<file path="src/rtl/pipe_stage_reg.sv">
// Pipeline-boundary register with valid/ready handshake, flush, hold and a saturating stall counter.
// Define PIPE_STAGE_SKID_EN to build the 2-entry skid version with a registered in_ready.
module pipe_stage_reg #(
    parameter int unsigned           DATA_W  = 64,
    parameter logic [DATA_W-1:0]     RST_VAL = {DATA_W{1'b0}},
    parameter int unsigned           CNT_W   = 16
) (
    input  logic              clk,
    input  logic              rst,
    input  logic              hold,
    input  logic              flush,
    input  logic              in_valid,
    output logic              in_ready,
    input  logic [DATA_W-1:0] in_data,
    output logic              out_valid,
    input  logic              out_ready,
    output logic [DATA_W-1:0] out_data,
    input  logic              cnt_clr,
    output logic [CNT_W-1:0]  stall_cnt
);

    localparam logic [CNT_W-1:0] CNT_MAX = '1;

    logic accept;
    logic pop;

    assign pop    = out_valid & out_ready & ~hold;
    assign accept = in_valid & in_ready;

`ifdef PIPE_STAGE_SKID_EN
    logic              skid_valid;
    logic [DATA_W-1:0] skid_data;
    logic              main_free;

    // in_ready comes only from registered state; rst gating keeps it low during reset.
    assign in_ready  = ~skid_valid & ~hold & rst;
    assign main_free = ~out_valid | pop;

    // NOTE: sequential state uses non-blocking assignments so every register samples pre-edge values.
    always_ff @(posedge clk or negedge rst) begin
        if (!rst) begin
            out_valid  <= 1'b0;
            skid_valid <= 1'b0;
        end else if (flush) begin
            out_valid  <= 1'b0;
            skid_valid <= 1'b0;
        end else if (!hold) begin
            if (main_free) begin
                if (skid_valid) begin
                    out_valid  <= 1'b1;
                    skid_valid <= 1'b0;
                end else begin
                    out_valid <= accept;
                end
            end else if (accept) begin
                skid_valid <= 1'b1;
            end
        end
    end

    // NOTE: payload registers are reset to RST_VAL but never cleared by flush; only valid bits are killed.
    always_ff @(posedge clk or negedge rst) begin
        if (!rst) begin
            out_data  <= RST_VAL;
            skid_data <= RST_VAL;
        end else if (!flush && !hold) begin
            if (main_free) begin
                if (skid_valid) begin
                    out_data <= skid_data;
                end else if (accept) begin
                    out_data <= in_data;
                end
            end else if (accept) begin
                skid_data <= in_data;
            end
        end
    end
`else
    // Single entry: ready looks through to out_ready combinationally.
    assign in_ready = (~out_valid | out_ready) & ~hold & rst;

    always_ff @(posedge clk or negedge rst) begin
        if (!rst) begin
            out_valid <= 1'b0;
        end else if (flush) begin
            out_valid <= 1'b0;
        end else if (!hold) begin
            if (accept) begin
                out_valid <= 1'b1;
            end else if (pop) begin
                out_valid <= 1'b0;
            end
        end
    end

    always_ff @(posedge clk or negedge rst) begin
        if (!rst) begin
            out_data <= RST_VAL;
        end else if (!flush && !hold && accept) begin
            out_data <= in_data;
        end
    end
`endif

    // Backpressure profiling: counts cycles a valid beat is refused downstream.
    always_ff @(posedge clk or negedge rst) begin
        if (!rst) begin
            stall_cnt <= '0;
        end else if (cnt_clr) begin
            stall_cnt <= '0;
        end else if (out_valid && !out_ready && !hold && !flush && stall_cnt != CNT_MAX) begin
            stall_cnt <= stall_cnt + 1'b1;
        end
    end

endmodule

</file>
<file path="config.mk">
export PLATFORM = asap7
export DESIGN_NAME = pipe_stage_reg
export DESIGN_NICKNAME = d
export VERILOG_FILES = /design/src/rtl/pipe_stage_reg.sv
export SDC_FILE = /design/constraint.sdc
export NUM_CORES = 1
export LEC_CHECK = 0
export BUFFER_PORTS_ARGS = -buffer_cell BUFx2_ASAP7_75t_R
export CAP_MARGIN = 25
export CELL_PAD_IN_SITES_DETAIL_PLACEMENT = 1
export CELL_PAD_IN_SITES_GLOBAL_PLACEMENT = 2
export CORE_MARGIN = 1.5
export CORE_UTILIZATION = 32
export CORNER = BC
export DETAILED_ROUTE_END_ITERATION = 10
export PLACE_DENSITY_LB_ADDON = 0.2
export SYNTH_ARGS = -nofsm -noshare
export SYNTH_HDL_FRONTEND = slang
export SYNTH_SLANG_ARGS = --single-unit
</file>
<file path="constraint.sdc">
# times in ps, capacitances in fF
create_clock -name clk -period 225 [get_ports clk]
set_input_delay 22.5 -clock clk [delete_from_list [all_inputs] [get_ports clk]]
set_output_delay 22.5 -clock clk [all_outputs]
set_load 1 [all_outputs]
</file>
==> flow_summary.toml, run 1 <==
[run_status]
outcome = "finished, final reports clean"

[floorplanning]
die_area_um2 = 253
rows = 47
die_w_um = 15.9
die_height_um = 15.9
io_pins = 153
core_um2 = 163
start_util_pct = 32.7

[power]
power_leakage_nw = 37.9
power_density_nw_per_um2 = 17100
vdd_drop_max_uv = 3640

[yosys]
yosys-top-cells-count = "INVx1, DFFASRHQNx1, AO21x1"
syn_area_um2 = 53.3
syn_avg_cell_area_um2 = 0.141
netlist_top_cells_area = "DFFASRHQNx1, AO21x1, NOR2x1"
synth_top_cell_by_area = "DFFASRHQNx1"
ys_types = 24
synth_most_common_cell = "INVx1"
syn_inst = 377
synth_seq_cells = 81
yosysWarnings = 1
ys_seq_area_share_pct = 57.6
synthArstFlopShare_pct = 100
synthFlopType = "DFFASRHQNx1"
synth_top_area_share_pct = 57.6

[drt]
drtPass1Iterations = 2
drtAntennaViolNets = 0
m3_length_um = 733
routed_via_density = 5.51
wl_m2_um = 529
wl_m4_um = 129
drt_iter0_markers = 88
via_count = 4666
drc = 0
wl_per_cell_um = 1.78
routed_wl_um = 1510

[sta]
worst_pin_slew_ps = 127
skew_ps = 3.17
fmax_ghz = 4.91
setup_ws_ps = 21.4
hold_viol = 0
whs_ps = 5.82
maxSlewViolCount = 0
relSlewSlack_pct = 60.4
setup_violations = 0
grt_setup_unrepaired = "no"
period_needed_ps = 204
final.setup.tns_ps = 0
period_share_pct = 90.5

[placed_design]
place_inst = 702
io_buffers = 152
pre_cts_ws_ps = 24.8
place_congestion = 0.538
dpl.hpwl_um = 1060

[finish]
antenna_cells = 0
final_layout_size_suffix_gt1_share_pct = 43.7
fin_nets = 822
multi_input_area_um2 = 17.6
final-seq-area_um2 = 30.7
postLayoutCoreUtil_pct = 50.4
instances_no_fill = 847
fillCellCount = 1235
areaGrowthSynthToFinish_pct = 54.4

[clock_network]
cts_sinks = 81
postCtsSetupBuffers = 0
numCtsBuffers = 9
clkTransAtPathRegs_ps = 17
htreeDepth = 3
cts_resized = 0
cts_max_path_buffers = 2
insertion_delay_ps = 47
cts_root_buf = "BUFx4"
cts_tree = "built"

[setup_path]
crit_buf_inv = 0
slowest_delay_ps = 49
start_kind = "flop"
worst-path-max-fanout = 5
crit_type = "flop to flop"
crit_family = "simple AND/OR/NAND/NOR gates"
cp_slowest_cell = "DFFASRHQNx1"
end_kind = "flop"
required_ps = 258
crit_chain = "OR5x1 -> OR3x2 -> OR5x1 -> NAND2x1 -> AND3x2"
arrival_ps = 237
cp_common_cell = "OR5x1"

[grt]
grt_pass1_vias = 4779
grt_remaining_overflow = 0
grt_pass1_wl_um = 2320
grtUsageTotal_pct = 7.28
grt_max_degree = 82

[min_path]
hold_class = "primary input to asynchronous set/reset pin"

[flow_run]
cap_violations = 0
[cells by family (layout without fill, tap and decap cells)]
logic type / count (synthesis) / count (layout) / share of synthesized area [%]
AND/OR/NAND/NOR: 114 / 114 / 19.3
flip-flops: 81 / 81 / 57.6
XOR/XNOR: 2 / 2 / 0.629
other: 1 / 81 / 0.0821
buffers and inverters: 102 / 398 / 9.44
AO/OA/AOI/OAI: 77 / 77 / 12.9
[worst reg2reg max path, delay by kind of cell, from the launching register on]
kind	cells	stage delay, ps
flip-flops	1	49
AND/OR/NAND/NOR	5	142
[registers in the layout (all words and copies together), names as in the netlist]
name / flops
out_data: 64
out_valid: 1
stall_cnt: 16
[layout make-up]
cell class	instances	area share [%]
clock buffers	13	1.84
tie cells	81	4.31
multi-input cells	193	21.4
inverters	85	4.52
flip-flops and latches	81	37.3
well taps	94	3.33
repair buffers	300	27.2
[final timing paths]
path / startpoint / endpoint / cells after the start / slack (ps)
worst min register to register: stall_cnt[15] / stall_cnt[15] / 1 / 46
worst max-delay path: stall_cnt[4] / stall_cnt[14] / 5 / 21
worst max register to register: stall_cnt[4] / stall_cnt[14] / 5 / 21
worst min-delay path: rst / out_data[29] / 3 / 6
min in group clk: in_data[63] / out_data[63] / 4 / 10
max in group asynchronous: rst / out_data[39] / 3 / 178
[cells in the final DEF (no fill, tap or decap), drive strengths merged]
master / synthesis / routed
BUF: 17 / 313
INV: 85 / 85
DFFASRHQN: 81 / 81
TIEHI: 1 / 81
AO21: 72 / 72
NOR2: 67 / 67
AND3: 14 / 14
NAND2: 11 / 11
OR3: 6 / 6
OR4: 6 / 6
OR2: 5 / 5
OR5: 3 / 3
OA211: 2 / 2
OAI21: 2 / 2
AND2: 2 / 2
XNOR2: 2 / 2
AOI21: 1 / 1
[power breakdown]
part	switching (mW)	internal [mW]
clock network	0.171	0.161
registers	0.0727	0.556
logic	0.189	0.260
[timing repair]
item                                    CTS  global route
endpoints found under the setup margin    0             0
hold buffers                            130             2
endpoints found under the hold margin    65             4
[metal layers]
layer  up-vias  track usage (%)  part of all wire [%]
M7           -                0                     0
M3         256             15.0                    49
M5           0             3.65                   7.6
M4         107             2.48                   8.6
M6           0                0                     0
M2        2490             14.4                    35
M1        1813                -                     -
[stage by stage]
step,instance area (um^2),total power [mW]
final,82.2,1.41
after global placement,71.1,1.03
after CTS,82.1,1.42
after global routing,82.2,1.46
after detailed placement,71.1,1.04
after floorplan,56.8,0.857
Power figures use the tool's default switching activity.
==> run 2: changes to the inputs <==
--- a/config.mk
+++ b/config.mk
@@ -13,4 +13,5 @@
 export CORE_UTILIZATION = 32
 export CORNER = BC
+export CTS_BUF_LIST = BUFx4_ASAP7_75t_R BUFx8_ASAP7_75t_R
 export DETAILED_ROUTE_END_ITERATION = 10
 export PLACE_DENSITY_LB_ADDON = 0.2
==> constraint.sdc (replaced) <==
# times in ps, capacitances in fF
create_clock -name clk -period 225 [get_ports clk]
set_input_delay 22.5 -clock clk [delete_from_list [all_inputs] [get_ports clk]]
set_output_delay 22.5 -clock clk [all_outputs]
set_load 2 [all_outputs]
==> flow_summary.toml, run 2 (synthesized netlist as in run 1, its figures left out) <==
[run_status]
outcome = "finished, final reports clean"

[power]
vdd_drop_max_uv = 3660
power_leakage_nw = 38.0
power_density_nw_per_um2 = 17600

[grt]
grt_pass1_vias = 4779
grt_max_degree = 82
grt_remaining_overflow = 0
grtUsageTotal_pct = 7.28
grt_pass1_wl_um = 2320

[flow_run]
cap_violations = 0

[setup_path]
slowest_delay_ps = 49
cp_slowest_cell = "DFFASRHQNx1"
crit_buf_inv = 0
crit_cells = 5
crit_start = "stall_cnt[4]"
arrival_ps = 237
crit_type = "flop to flop"
worst-path-max-fanout = 5
r2r_cells = 5
crit_family = "simple AND/OR/NAND/NOR gates"
rr_startpoint = "stall_cnt[4]"
crit_chain = "OR5x1 -> OR3x2 -> OR5x1 -> NAND2x1 -> AND3x2"
cp_common_cell = "OR5x1"
start_kind = "flop"
end_kind = "flop"
required_ps = 258

[floorplanning]
die_height_um = 15.9
die_w_um = 15.9
die_area_um2 = 253
core_um2 = 163
rows = 47
io_pins = 153
start_util_pct = 32.7

[drt]
wl_m4_um = 130
drtPass1Iterations = 2
m3_length_um = 731
drtAntennaViolNets = 0
wl_m2_um = 525
topRoutingLayerUsed = "M5"
via_count = 4666
routed_via_density = 5.51
routed_wl_um = 1510
wl_per_cell_um = 1.78
drc = 0
drt_iter0_markers = 94

[sta]
period_needed_ps = 203
skew_ps = 3.17
final.setup.tns_ps = 0
relSlewSlack_pct = 60.4
setup_violations = 0
fmax_ghz = 4.92
whs_ps = 5.84
setup_ws_ps = 21.6
hold_viol = 0
grt_setup_unrepaired = "no"
period_share_pct = 90.4
maxSlewViolCount = 0
worst_pin_slew_ps = 127

[finish]
layout_common_cells = "BUFx2, INVx1, DFFASRHQNx1, TIEHIx1, AO21x1"
largest_reg_flops = 64
final_cell_area_um2 = 82.3
antenna_cells = 0
top_register = "out_data"
fin_nets = 822
reg_top3 = "out_data x64, stall_cnt x16, out_valid x1"
areaGrowthSynthToFinish_pct = 54.4
postLayoutCoreUtil_pct = 50.4
final_common_cell = "BUFx2"
final_layout_size_suffix_gt1_share_pct = 43.7

[clock_network]
numCtsBuffers = 9
cts_sinks = 81
cts_tree = "built"
cts_root_buf = "BUFx4"
insertion_delay_ps = 47
postCtsSetupBuffers = 0
htreeDepth = 3
clkTransAtPathRegs_ps = 17
cts_max_path_buffers = 2

[placed_design]
io_buffers = 152
place_congestion = 0.538
pre_cts_ws_ps = 24.8
place_area_um2 = 71.1
dpl.hpwl_um = 1060

[min_path]
hold_class = "primary input to asynchronous set/reset pin"
run 2: final timing paths:
kind                                 endpoint  slack [ps]
min in group clk                 out_data[63]          10
worst max-delay path            stall_cnt[14]          22
max in group asynchronous        out_data[39]         178
worst max register to register  stall_cnt[14]          22
worst min register to register  stall_cnt[15]          47
worst min-delay path             out_data[29]           6
run 2: where the power goes:
group | internal (mW) | switching [mW] | total (mW)
Combinational | 0.262 | 0.225 | 0.487
Sequential | 0.556 | 0.0727 | 0.628
Clock | 0.166 | 0.170 | 0.336
Total | 0.983 | 0.468 | 1.45
run 2: cell type report:
type	count	area, um^2
clock buffers	13	1.55
fillers	1236	80.8
inverters	85	3.72
multi-input cells	193	17.6
flip-flops and latches	81	30.7
well taps	94	2.74
tie cells	81	3.54
repair buffers	300	22.4
run 2: tightest hold or removal path: stages:
cell    delay, ps
BUFx2          10
BUFx2          15
BUFx6f         32
run 2: per-layer routing:
metal | vias to the layer above | global-route usage (%)
M1 | 1813 | -
M2 | 2487 | 14.4
M3 | 261 | 15.0
M4 | 105 | 2.48
M5 | 0 | 3.65
M6 | 0 | 0
M7 | - | 0
run 2: timing repair:
| action | CTS | global route |
|---|---|---|
| hold buffers | 130 | 2 |
| resized for setup | 0 | 0 |
| endpoints found under the hold margin | 65 | 4 |
run 2: through the flow:
stage / std cells / total power, mW
after floorplan: 457 / 0.894
after global placement: 702 / 1.07
after detailed placement: 702 / 1.08
after CTS: 845 / 1.46
after global routing: 847 / 1.51
final: 847 / 1.45
==> run 3: changes to the inputs <==
Settings changed: CORE_ASPECT_RATIO set to 1.25.
==> flow_summary.toml, run 3 (synthesized netlist as in run 1, its figures left out) <==
[drt]
drtPass1Iterations = 4
routed_wl_um = 1460
routed_via_density = 5.36
via_count = 4569
drtAntennaViolNets = 0
drc = 0
wl_per_cell_um = 1.71
wl_m2_um = 517
wl_m4_um = 116
drt_iter0_markers = 122
m3_length_um = 727

[clock_network]
insertion_delay_ps = 47
cts_max_path_buffers = 2
postCtsSetupBuffers = 0
cts_tree = "built"
numCtsBuffers = 9
cts_sinks = 81
cts_resized = 0
cts_root_buf = "BUFx4"
clkTransAtPathRegs_ps = 18
ctsHoldBuffers = 131
htreeDepth = 3

[floorplanning]
io_pins = 153
die_area_um2 = 253
rows = 52
core_um2 = 161
die_w_um = 14.5
die_height_um = 17.4
start_util_pct = 33.0

[sta]
setup_violations = 0
worst_pin_slew_ps = 159
setup_ws_ps = 6.96
final.setup.tns_ps = 0
skew_ps = 2.59
period_share_pct = 96.9
maxSlewViolCount = 0
grt_setup_unrepaired = "no"
hold_viol = 7
period_needed_ps = 218
whs_ps = -3.72
relSlewSlack_pct = 50.2
fmax_ghz = 4.59

[power]
seqPwrFrac_pct = 43.3
power_mw = 1.45
vdd_drop_max_uv = 3860
p_sw_mw = 0.467
combPwrFrac_pct = 33.3
power_leakage_nw = 37.3
p_sw_share_pct = 32.2
power_frac_clock_pct = 23.4
p_int_mw = 0.983
power_density_nw_per_um2 = 17700

[finish]
antenna_cells = 0
final_cell_area_um2 = 82.1
reg_top3 = "out_data x64, stall_cnt x16, out_valid x1"
top_register = "out_data"
largest_reg_flops = 64
final_layout_size_suffix_gt1_share_pct = 43.4
layout_common_cells = "BUFx2, INVx1, DFFASRHQNx1, TIEHIx1, AO21x1"
fin_nets = 817
final_common_cell = "BUFx2"
instances_no_fill = 853
postLayoutCoreUtil_pct = 50.9
areaGrowthSynthToFinish_pct = 54.2

[placed_design]
io_buffers = 152
place_area_um2 = 70.9
place_inst = 707
dpl.hpwl_um = 1030
place_congestion = 0.528
pre_cts_ws_ps = 10.3

[grt]
grt_use_m4_pct = 2.93
grt_max_degree = 82
grt_remaining_overflow = 0
m3_usage_pct = 14.9
grtUsageTotal_pct = 7.17
use_m2_pct = 14.0
top_usage_layer = "M3"
grt_pass1_wl_um = 2330
grt_pass1_vias = 4757

[run_status]
violations = "hold timing"
outcome = "complete, but fails checks"

[setup_path]
rr_startpoint = "stall_cnt[3]"
r2r_setup_slack_ps = 7
crit_type = "flop to flop"
crit_chain = "OR5x1 -> OR3x2 -> OR5x1 -> NAND2x1 -> AND3x2"
start_kind = "flop"
r2r_cells = 5
cp_common_cell = "OR5x1"
required_ps = 259
cp_slowest_cell = "DFFASRHQNx1"
worstReg2RegEnd = "stall_cnt[14]"
arrival_ps = 252
end_kind = "flop"
slowest_delay_ps = 51
worst-path-max-fanout = 5

[min_path]
hold_class = "primary input to asynchronous set/reset pin"

[flow_run]
cap_violations = 0
run 3: per-layer routing:
layer	vias up	share of wire, %
M4	104	8.0
M5	0	6.6
M1	1805	-
M6	0	0
M7	-	0
M2	2420	35
M3	240	50
run 3: power groups by stage:
| stage | clock network (mW) | logic, mW | registers, mW |
|---|---|---|---|
| 6_report | 0.340 | 0.483 | 0.627 |
| 5_1_grt | 0.364 | 0.510 | 0.634 |
| 4_1_cts | 0.349 | 0.487 | 0.628 |
| 3_5_place_dp | 0 | 0.435 | 0.639 |
| 3_3_place_gp | 0 | 0.431 | 0.637 |
| 2_1_floorplan | 0 | 0.262 | 0.632 |
run 3: final cells by class:
type	count	area, um^2
fillers	1238	79.3
multi-input cells	193	17.6
clock buffers	14	1.57
flip-flops and latches	81	30.7
well taps	104	3.03
repair buffers	295	22.0
tie cells	81	3.54
inverters	85	3.72
run 3: how the worst max path moves through the flow:
stage,start,to,slack (ps),depth (start not counted)
after floorplan,stall_cnt[0],stall_cnt[14],17,5
after CTS,stall_cnt[3],stall_cnt[14],6,5
after global placement,stall_cnt[3],stall_cnt[14],13,5
after global routing,stall_cnt[3],stall_cnt[14],3,5
after detailed placement,stall_cnt[3],stall_cnt[14],10,5
final,stall_cnt[3],stall_cnt[14],7,5
run 3: worst max-delay path: cells and delay by family, from the launching register on:
kind             cells  cell delay, ps
flip-flops           1              51
AND/OR/NAND/NOR      5             152
